## config.mk

```make
export PLATFORM = asap7
export DESIGN_NAME = mem_arbiter
export DESIGN_NICKNAME = d
export VERILOG_FILES = /design/src/rtl/mem_arbiter_pkg.sv /design/src/rtl/mem_arbiter_rr_picker.sv /design/src/rtl/mem_arbiter.sv
export SDC_FILE = /design/constraint.sdc
export NUM_CORES = 1
export LEC_CHECK = 0
export BUFFER_PORTS_ARGS = -buffer_cell BUFx2_ASAP7_75t_R
export CORE_ASPECT_RATIO = 1.5
export CORE_MARGIN = 1.5
export CORE_UTILIZATION = 30
export CORNER = TC
export CTS_CLUSTER_DIAMETER = 5
export CTS_CLUSTER_SIZE = 20
export DETAILED_ROUTE_END_ITERATION = 12
export GPL_TIMING_DRIVEN = 0
export MAX_ROUTING_LAYER = M5
export PLACE_DENSITY_LB_ADDON = 0.3
export SKIP_LAST_GASP = 1
export SYNTH_ARGS = -nofsm -noshare
export SYNTH_HDL_FRONTEND = slang
export SYNTH_SLANG_ARGS = --single-unit
export TNS_END_PERCENT = 1
```

## constraint.sdc

```tcl
# times in ps, capacitances in fF
create_clock -name clk -period 443 [get_ports clk]
set_clock_uncertainty 15 [all_clocks]
set_input_delay 66.45 -clock clk [delete_from_list [all_inputs] [get_ports clk]]
set_output_delay 66.45 -clock clk [all_outputs]
set_load 3 [all_outputs]
```

## src/rtl/mem_arbiter_pkg.sv

```systemverilog
// Shared state encodings and default widths for the memory arbiter.
package mem_arbiter_pkg;

    localparam int MEM_ADDR_SIZE = 32;
    localparam int MEM_WORD_SIZE = 8;

    typedef enum logic [1:0] {
        ARB_IDLE  = 2'd0,
        ARB_ISSUE = 2'd1,
        ARB_WAIT  = 2'd2,
        ARB_DONE  = 2'd3
    } arb_state_e;

endpackage

```

## src/rtl/mem_arbiter_rr_picker.sv

```systemverilog
// Combinational round-robin picker: first requester after 'last', wrapping.
module mem_arbiter_rr_picker #(
    parameter int NREQ = 2,
    parameter int IW   = (NREQ > 1) ? $clog2(NREQ) : 1
) (
    input  logic [NREQ-1:0] req,
    input  logic [IW-1:0]   last,
    output logic [IW-1:0]   winner,
    output logic            valid
);

    logic [2*NREQ-1:0] dbl;
    logic [NREQ-1:0]   rot;
    int unsigned       base;
    int unsigned       pos;

    always_comb begin
        base  = 32'(last) + 32'd1;
        dbl   = {req, req} >> base;
        rot   = dbl[NREQ-1:0];
        pos   = 0;
        valid = 1'b0;
        // Scan downwards so the lowest rotated index wins.
        for (int i = NREQ - 1; i >= 0; i--) begin
            if (rot[i]) begin
                pos   = i;
                valid = 1'b1;
            end
        end
        winner = IW'((base + pos) % NREQ);
    end

endmodule

```

## src/rtl/mem_arbiter.sv

```systemverilog
// Round-robin arbiter sharing one single-port memory among NREQ masters.
module mem_arbiter
    import mem_arbiter_pkg::*;
#(
    parameter int NREQ          = 2,
    parameter int ADDR_W        = MEM_ADDR_SIZE,
    parameter int DATA_W        = MEM_WORD_SIZE,
    parameter int ISSUE_TIMEOUT = 16
) (
    input  logic                     clk,
    input  logic                     reset,
    input  logic [NREQ-1:0]          reqIn,
    input  logic [NREQ-1:0]          reqWr,
    input  logic [NREQ*ADDR_W-1:0]   reqAddr,
    input  logic [NREQ*DATA_W-1:0]   reqWData,
    output logic [NREQ-1:0]          grant,
    output logic [NREQ-1:0]          done,
    output logic [NREQ-1:0]          err,
    output logic [DATA_W-1:0]        rData,
    output logic                     memReq,
    output logic                     memWr,
    output logic [ADDR_W-1:0]        memAddr,
    output logic [DATA_W-1:0]        memDataIn,
    input  logic                     memBusy,
    input  logic [DATA_W-1:0]        memDataOut
);

    localparam int IW = (NREQ > 1) ? $clog2(NREQ) : 1;
    localparam int TW = (ISSUE_TIMEOUT > 2) ? $clog2(ISSUE_TIMEOUT) : 1;
    localparam logic [TW-1:0] T_LAST =
        TW'((ISSUE_TIMEOUT > 0) ? ISSUE_TIMEOUT - 1 : 0);
    localparam logic [IW-1:0] LAST_RST = IW'(NREQ - 1);

    arb_state_e        state_q, state_d;
    logic [NREQ-1:0]   grant_q, grant_d;
    logic [NREQ-1:0]   done_q, done_d;
    logic [NREQ-1:0]   err_q, err_d;
    logic [IW-1:0]     last_q, last_d;
    logic [IW-1:0]     winner_q, winner_d;
    logic [TW-1:0]     timer_q, timer_d;
    logic [DATA_W-1:0] rdata_q, rdata_d;
    logic [DATA_W-1:0] wdata_q, wdata_d;
    logic [ADDR_W-1:0] addr_q, addr_d;
    logic              req_q, req_d;
    logic              wr_q, wr_d;

    logic [IW-1:0]     pick;
    logic              pick_vld;
    logic              sel_wr;
    logic [ADDR_W-1:0] sel_addr;
    logic [DATA_W-1:0] sel_wdata;

    mem_arbiter_rr_picker #(
        .NREQ (NREQ),
        .IW   (IW)
    ) u_picker (
        .req    (reqIn),
        .last   (last_q),
        .winner (pick),
        .valid  (pick_vld)
    );

    always_comb begin
        sel_wr    = 1'b0;
        sel_addr  = '0;
        sel_wdata = '0;
        for (int i = 0; i < NREQ; i++) begin
            if (pick == IW'(i)) begin
                sel_wr    = reqWr[i];
                sel_addr  = reqAddr[i*ADDR_W +: ADDR_W];
                sel_wdata = reqWData[i*DATA_W +: DATA_W];
            end
        end
    end

    always_comb begin
        state_d  = state_q;
        grant_d  = grant_q;
        done_d   = '0;
        err_d    = '0;
        last_d   = last_q;
        winner_d = winner_q;
        timer_d  = timer_q;
        rdata_d  = rdata_q;
        wdata_d  = wdata_q;
        addr_d   = addr_q;
        req_d    = req_q;
        wr_d     = wr_q;
        unique case (state_q)
            ARB_IDLE: begin
                if (pick_vld) begin
                    wr_d     = sel_wr;
                    addr_d   = sel_addr;
                    wdata_d  = sel_wdata;
                    grant_d  = NREQ'(1) << pick;
                    winner_d = pick;
                    req_d    = 1'b1;
                    timer_d  = '0;
                    state_d  = ARB_ISSUE;
                end else begin
                    req_d = 1'b0;
                end
            end
            ARB_ISSUE: begin
                if (memBusy) begin
                    req_d   = 1'b0;
                    state_d = ARB_WAIT;
                end else begin
                    timer_d = timer_q + 1'b1;
                    if ((ISSUE_TIMEOUT != 0) && (timer_q == T_LAST)) begin
                        req_d   = 1'b0;
                        err_d   = grant_q;
                        state_d = ARB_DONE;
                    end
                end
            end
            ARB_WAIT: begin
                if (!memBusy) begin
                    if (!wr_q) begin
                        rdata_d = memDataOut;
                    end
                    done_d  = grant_q;
                    state_d = ARB_DONE;
                end
            end
            ARB_DONE: begin
                // Gap cycle lets the memory return to idle before the next req.
                grant_d = '0;
                last_d  = winner_q;
                state_d = ARB_IDLE;
            end
            default: state_d = ARB_IDLE;
        endcase
    end

    always_ff @(posedge clk or posedge reset) begin
        if (reset) begin
            state_q  <= ARB_IDLE;
            grant_q  <= '0;
            done_q   <= '0;
            err_q    <= '0;
            last_q   <= LAST_RST;
            winner_q <= '0;
            timer_q  <= '0;
            rdata_q  <= '0;
            wdata_q  <= '0;
            addr_q   <= '0;
            req_q    <= 1'b0;
            wr_q     <= 1'b0;
        end else begin
            state_q  <= state_d;
            grant_q  <= grant_d;
            done_q   <= done_d;
            err_q    <= err_d;
            last_q   <= last_d;
            winner_q <= winner_d;
            timer_q  <= timer_d;
            rdata_q  <= rdata_d;
            wdata_q  <= wdata_d;
            addr_q   <= addr_d;
            req_q    <= req_d;
            wr_q     <= wr_d;
        end
    end

    assign grant     = grant_q;
    assign done      = done_q;
    assign err       = err_q;
    assign rData     = rdata_q;
    assign memReq    = req_q;
    assign memWr     = wr_q;
    assign memAddr   = addr_q;
    assign memDataIn = wdata_q;

endmodule

```

# Word level (Yosys, flattened, before mapping)
# Index checks and enable logic that the tools add are counted.
[totals]
ff_bits = 64
inputBits = 95
out_inout_bits = 56
elab_cells = 62
[op_classes]
addsub = 3
n_eq_ne = 8
n_shift = 2
muxes = 26
bitwise_logic = 2
reduce_logical = 9
[ops]
columns = ["cell", "n"]
rows = [
  ["$mux 32", 1],
  ["$mux 2", 10],
  ["$reduce_and 3->1", 3],
  ["$mux 1", 8],
  ["$mux 4", 2],
  ["$mux 8", 1],
  ["$pmux 2 s4", 1],
  ["$pmux 4 s2", 1],
  ["$ne 2x2->1 const B", 3],
  ["$reduce_and 2->1", 3],
  ["$add 4x1->4 const B", 1],
  ["$eq 2x2->1 const B", 2],
  ["$eq 4x4->1 const B", 1],
  ["$pmux 2 s2", 1],
  ["$reduce_bool 2->1", 2],
  ["$shr 4x2->2", 1],
  ["$ne 3x3->1 const B", 1],
  ["$add 1x1->2 const B", 1],
  ["$eq 2x1->1 const B", 1],
  ["$logic_not 2->1", 1],
  ["$not 1->1", 2],
  ["$pmux 1 s2", 1],
  ["$shl 1x1->2 const A", 1],
  ["$add 1x1->1", 1],
]

# Logic depth before layout (Yosys ltp)
# Gate-level depths: netlist of the first run.
[logic_depth]
word_depth = 8
ltp_mapped = 6
mapped_depth_nobuf = 3

# By module
# From an unflattened synthesis of the first run, not the netlist that was laid out.
[unflattened]
cells_unflattened = 382
hier_area_um2 = 51.132
[by_module_without_submodules]
columns = ["mod", "instances", "cells_per_inst", "area_per_inst_um2", "seq_area_each_um2"]
rows = [
  ["mem_arbiter", 1, 378, 50.811, 24.261],
  ["mem_arbiter_rr_picker", 1, 4, 0.321, 0.000],
]

# Worst setup path after synthesis of the first run
# OpenSTA, ideal clock, no wires.
[synth_timing]
kind = "register -> register"
startpoint = "reg state_q[0]"
endpoint = "reg timer_q[2]"
setup_time_ps = 19.0
t_arrival_ps = 210.5
required_ps = 409.0
path_slack_ps = 198.5
stages_incl_launch_ff = 6
n_path_buf = 2
period_less_slack_ps = 244.5
path_cell_list = "DFFASRHQNx1 BUFx2 INVx1 BUFx3 AND5x1 AO21x1"
[synth_via]
elab_chain_len = 3
word_cells_on_any_way = 7
classes_between = "3 x eq/ne; 1 x mux; 3 x reduce/logical"
[synth_lines]
columns = ["item", "line", "rtl"]
rows = [
  ["start: declaration", "mem_arbiter.sv:34", "arb_state_e state_q, state_d;"],
  ["start signal: assignment", "mem_arbiter.sv:151", "state_q <= state_d;"],
  ["$eq 2x1->1 / $logic_not 2->1 (equally long branches)", "mem_arbiter.sv:89", "unique case (state_q)"],
  ["$ne 2x2->1 (no source line) / $reduce_bool 2->1 (equally long branches)", "--", ""],
  ["$reduce_and 3->1 (no source line)", "--", ""],
  ["end signal: assignment", "mem_arbiter.sv:157", "timer_q <= timer_d;"],
  ["end: declaration", "mem_arbiter.sv:40", "logic [TW-1:0] timer_q, timer_d;"],
]
# Several ways; a longest one is shown, not always the timed one.
# A chain may end at the register's enable or synchronous reset.

# Worst setup path in the final report of the first run
[layout_timing]
startpoint = "reg wr_q, in the netlist memWr"
endpoint = "out memWr"
[layout_lines]
columns = ["item", "line", "rtl"]
rows = [
  ["start: declaration", "mem_arbiter.sv:45", "logic wr_q, wr_d;"],
  ["start signal: assignment", "mem_arbiter.sv:162", "wr_q <= wr_d;"],
  ["end: declaration", "mem_arbiter.sv:21", "output logic memWr,"],
]
# No word-level cell between the ends.

==> impl_metrics.yaml, run 1 <==
timing:
  setup_ws_ps: 160
  tightest_slew_ps: 99.6
  tns_ps: 0
  fin_crit_sh_pct: 63.9
  fmax_ghz: 3.54
  final-hold-violation-count: 0
  finalCriticalPeriod_ps: 283
  rsz0062_at_grt: "false"
  drv_slew: 0
  finalSetupViolCount: 0
  slew_headroom_pct: 68.9
synthesis:
  syn_inst: 249
  ys_types: 25
  synth_top_area_share_pct: 57.1
  synthTopCellsByArea: "DFFASRHQNx1 57%, AO222x2 17%, INVx1 6.6%, OR5x1 2.7%, OA21x2 2.2%"
  synth_area_um2: 42.5
  ys_seq_area_share_pct: 57.1
  yosysTopAreaCell: "DFFASRHQNx1"
  ys_ff_latch: 64
  async_reset_ff_share_pct: 100
  synthTopCellsByCount: "64 x DFFASRHQNx1, 64 x INVx1, 41 x AO222x2"
  ys.flop_type: "DFFASRHQNx1"
  avgSynthCellArea_um2: 0.171
  yosys_warnings: 1
global_route:
  use_m2_pct: 12.7
  use_m3_pct: 11.8
  grt_pass1_wl_um: 1810
  overflow: 0
  grt_busiest_layer: "M2"
  gr-usage-m4_pct: 2.61
  grt_start_max_net_pins: 27
  grtUsageTotal_pct: 8.49
  grt_pass1_vias: 3491
power_and_ir_drop:
  power_density_nw_per_um2: 14600
  p_leak_nw: 40.1
  vdd_drop_max_mv: 2.96
finish:
  fillers: 759
  areaGrowthSynthToFinish_pct: 45.8
  nets: 570
  num_antenna_cells: 0
  ff_latch_area_um2: 24.3
  final_area_um2: 61.9
  drive_gt1_share_pct: 51.0
  multi_input_area_um2: 13.5
clocking:
  clkTransAtPathRegs_ps: 22
  post-cts-setup-buffers: 0
  cts_tree: "done"
  htree_levels: 3
  cts_sinks: 64
  cts-resized-gates: 0
  cts_made_buffers: 9
  hold_buffers: 0
  insertion_delay_ps: 61
  clock-root-buffer: "BUFx4"
  clockBufferDepth: 2
floorplanning:
  die_w_um: 12.7
  start_util_pct: 30.7
  die_y_um: 17.6
  die_area_um2: 223
  io_pins: 151
  fp-row-count: 53
  core_area_um2: 138
setup_path:
  r2r_slack_ps: 176
  path_max_fanout: 10
  worstSetupPathType: "reg2out"
  cp.arrival_ps: 201
  r2r-start: "state_q[1]$_DFFE_PP0P_"
  worstPathRequired_ps: 362
  critPathCaptureType: "output pin"
  critPathLaunchType: "flip-flop"
  reg2reg_depth: 5
  r2r_end: "memAddr[0]$_DFFE_PP0P_"
status:
  status: "complete, no violations"
route:
  wire_per_inst_um: 2.07
  drcViolationCount: 0
  routed_via_density: 6.01
  drt-pass1-iter-count: 4
  ant_nets: 0
  vias: 3521
  routed_wl_um: 1210
  drtIter0Drc: 150
placement:
  gpl.final_weighted_congestion: 0.569
  hpwlAfterDp_um: 966
  pre_cts_slack_ps: 175
  dpl_cell_area_um2: 59.8
  port_buffers: 150
flow_run:
  cap_violations: 0
min_path:
  hp-class: "in2async"
## layout by cell type, fill, tap and decap left out, drive strengths merged, types with 2 or more instances in the layout
cell type / instances
TIEHI: 64
NOR2: 10
OA21: 9
OR4: 2
OR5: 10
AO21: 7
OA211: 2
OR2: 2
OR3: 2
AOI21: 2
DFFASRHQN: 64
AND4: 3
OAI21: 2
BUF: 187
AND3: 2
INV: 64
AO222: 41
NAND2: 2
## registers in the layout, summed over array words and instances (netlist names)
signal	count
winner_q	1
memAddr	32
grant	2
err	2
memReq	1
rData	8
memDataIn	8
done	2
last_q	1
timer_q	4
state_q	2
memWr	1
## area by class of cell
class	instances	area share, %
Tie cell	64	4.52
Tap cell	106	4.99
Multi-Input combinational cell	101	21.8
Inverter	64	4.55
Clock buffer	16	3.32
Timing Repair Buffer	152	18.6
Sequential cell	64	39.2
Buffer	19	2.97
## routing by layer
layer	wire, um	up-vias
M6	0	0
M5	164	0
M7	0	-
M1	-	1294
M4	114	113
M2	408	1842
M3	523	272
## metrics by stage
step                util [%]  power [mW]  hold slack, ps  std cells
detailed placement      43.3       0.771            45.8        570
global placement        42.8       0.765            45.2        568
floorplan                  -       0.639            43.0        312
CTS                     44.7       0.916            6.24        586
finish                  44.7       0.907            7.88        586
global route            44.7       0.943            5.84        586
## critical path, cell delays in order, from the launching register on
cell	delay, ps
DFFASRHQNx1	64
INVx1	39
BUFx2	36
## cells by family after synthesis
group           count (synthesis)  synth area share [%]
buf+inv                        83                  10.9
flops                          64                  57.1
other cells                     1                 0.103
simple gates                   35                  8.28
xor+xnor                        1                 0.378
compound gates                 65                  23.2
## how the worst max path moves through the flow
stage / slack (ps) / cells past startpoint / to / from
2_1_floorplan: 116 / 1 / last_q$_DFFE_PP1P_ / reset
3_3_place_gp: 29 / 2 / last_q$_DFFE_PP1P_ / reset
3_5_place_dp: 175 / 5 / memAddr[0]$_DFFE_PP0P_ / reqIn[1]
4_1_cts: 158 / 2 / memWr / memWr$_DFFE_PP0P_
5_1_grt: 150 / 2 / memWr / memWr$_DFFE_PP0P_
6_report: 160 / 2 / memWr / memWr$_DFFE_PP0P_
## where the power goes
part / total, mW / leakage [nW] / internal (mW) / switching (mW)
Clock: 0.145 / 2.68 / 0.0858 / 0.0591
Combinational: 0.462 / 26.6 / 0.219 / 0.243
Sequential: 0.299 / 10.8 / 0.271 / 0.0283
Total: 0.907 / 40.1 / 0.576 / 0.331
(Power assumes the default switching activity.)
==> run 2: changes to the inputs <==
- clock period: 443 -> 240 ps (I/O delays scaled with it)
==> impl_metrics.yaml, run 2 (same netlist as run 1, synthesis figures left out) <==
status:
  status: "finished with violations"
  violations: "negative setup slack"
setup_path:
  r2r_slack_ps: -14
  worstSetupPathType: "reg2reg"
  critPathCaptureType: "flip-flop"
  worstPathCellList: "BUFx6f > AND2x4 > OA211x2 > BUFx6f > BUFx6f > AO222x2"
  r2r-start: "state_q[1]$_DFFE_PP0P_"
  cp.arrival_ps: 294
  critPathLaunchType: "flip-flop"
  cp_slowest_cell: "DFFASRHQNx1"
  reg2reg_depth: 6
  path_max_fanout: 10
  r2r_end: "memAddr[3]$_DFFE_PP0P_"
  cp_common_cell: "BUFx6f"
  cp.buffers_inverters: 3
  worstPathRequired_ps: 280
  crit_family: "compound AO/OA/AOI/OAI gates"
  max_stage_delay_ps: 62
placement:
  gpl.final_weighted_congestion: 0.601
  port_buffers: 150
  hpwlAfterDp_um: 940
  pre_cts_slack_ps: -25.3
route:
  drtIter0Drc: 118
  vias: 4216
  drcViolationCount: 0
  routed_wl_um: 1400
  drt-pass1-iter-count: 4
  ant_nets: 0
  wire_per_inst_um: 1.91
  routed_via_density: 5.74
timing:
  slew_headroom_pct: 3.70
  fmax_ghz: 3.94
  fin_crit_sh_pct: 106
  finalSetupViolCount: 44
  setup_ws_ps: -13.9
  tightest_slew_ps: 308
  final-hold-violation-count: 0
  drv_slew: 0
  finalCriticalPeriod_ps: 254
  rsz0062_at_grt: "true"
finish:
  areaGrowthSynthToFinish_pct: 70.6
  drive_gt1_share_pct: 63.1
  final_cell_mix: "306 x BUFx2, 64 x DFFASRHQNx1, 64 x TIEHIx1, 61 x INVx1, 41 x AO222x2"
  multi_input_area_um2: 13.6
  largest_reg_flops: 32
  ff_latch_area_um2: 24.3
  final_common_cell: "BUFx2"
  fillers: 703
  num_antenna_cells: 0
  nets: 719
global_route:
  grt_start_max_net_pins: 65
  overflow: 0
  grt_pass1_wl_um: 2040
  grtUsageTotal_pct: 9.34
  grt_pass1_vias: 4207
power_and_ir_drop:
  p_leak_nw: 49.9
  fin_total_pwr_mw: 1.73
  vdd_drop_max_mv: 5.24
  power_density_nw_per_um2: 23900
floorplanning:
  core_area_um2: 138
  fp-row-count: 53
  start_util_pct: 30.7
  io_pins: 151
  die_y_um: 17.6
  die_w_um: 12.7
  die_area_um2: 223
min_path:
  holdPathEnd: "memWr$_DFFE_PP0P_"
  hp-start: "reqWr[1]"
  min_path_cells: 3
  hp-class: "in2reg"
flow_run:
  cap_violations: 0
clocking:
  cts_tree: "done"
  clkTransAtPathRegs_ps: 22
  cts_sinks: 64
  insertion_delay_ps: 62
  cts_made_buffers: 9
  clock-root-buffer: "BUFx4"
  clockBufferDepth: 2
  htree_levels: 3
run 2: cell count changes in the layout (fill, tap and decap cells not counted), sizes merged:
cell | before | now
BUF | 187 | 334
INV | 64 | 65
run 2: worst max-delay path by stage:
stage                            from                     end  slack [ps]  depth (start not counted)
2_1_floorplan  state_q[0]$_DFFE_PP0P_  timer_q[2]$_DFFE_PP0P_          -5                          5
3_3_place_gp   state_q[0]$_DFFE_PP0P_      memReq$_DFFE_PP0P_         -26                          5
3_5_place_dp   state_q[0]$_DFFE_PP0P_      memReq$_DFFE_PP0P_         -25                          5
4_1_cts        state_q[1]$_DFFE_PP0P_  memAddr[3]$_DFFE_PP0P_         -13                          6
5_1_grt        state_q[1]$_DFFE_PP0P_  memAddr[3]$_DFFE_PP0P_         -20                          6
6_report       state_q[1]$_DFFE_PP0P_  memAddr[3]$_DFFE_PP0P_         -14                          6
run 2: metal layers:
metal / wire, um / global-route usage [%] / vias up
M7: 0 / - / -
M6: 0 / - / 0
M5: 143 / 4.25 / 0
M4: 119 / 2.70 / 109
M3: 701 / 15.5 / 270
M2: 434 / 12.6 / 2246
M1: - / - / 1591
run 2: worst reg2reg max path: cells and delay by family (launching register included):
family | cells | stage delay, ps
buffers and inverters | 3 | 69
AO/OA/AOI/OAI | 2 | 80
AND/OR/NAND/NOR | 1 | 21
flip-flops | 1 | 62
run 2: timing repair:
action | in CTS | in global routing
gates cloned | 0 | 0
endpoints found under the setup margin | 59 | 53
setup buffers | 3 | 0
gates resized for setup | 10 | 0
endpoints found under the hold margin | 42 | 27
hold buffers | 118 | 30
run 2: where the power goes:
group / total (mW) / leakage, nW / internal, mW / switching [mW]
Sequential: 0.554 / 10.8 / 0.501 / 0.0538
Clock: 0.249 / 2.38 / 0.139 / 0.111
Combinational: 0.924 / 36.7 / 0.452 / 0.471
Total: 1.73 / 49.9 / 1.09 / 0.636
run 2: per-stage QoR:
step	TNS, ps	hold slack, ps	utilization [%]	std cells	instance area, um^2
floorplan	-12.2	34.5	-	312	45.2
global placement	-986	45.3	42.8	568	59.3
detailed placement	-1009	46.3	42.8	568	59.3
CTS	-414	-14.5	50.8	704	70.2
global route	-696	-0.0241	52.4	734	72.4
finish	-426	3.00	52.4	734	72.4
run 2: cell type report:
| cell class | count | share of cell area (%) |
|---|---|---|
| Inverter | 64 | 3.93 |
| Tie cell | 64 | 3.87 |
| Sequential cell | 64 | 33.5 |
| Timing Repair Buffer | 301 | 30.4 |
| Clock buffer | 14 | 2.46 |
| Tap cell | 106 | 4.27 |
| Multi-Input combinational cell | 101 | 18.8 |
| Buffer | 19 | 2.72 |
| Clock inverter | 1 | 0.101 |
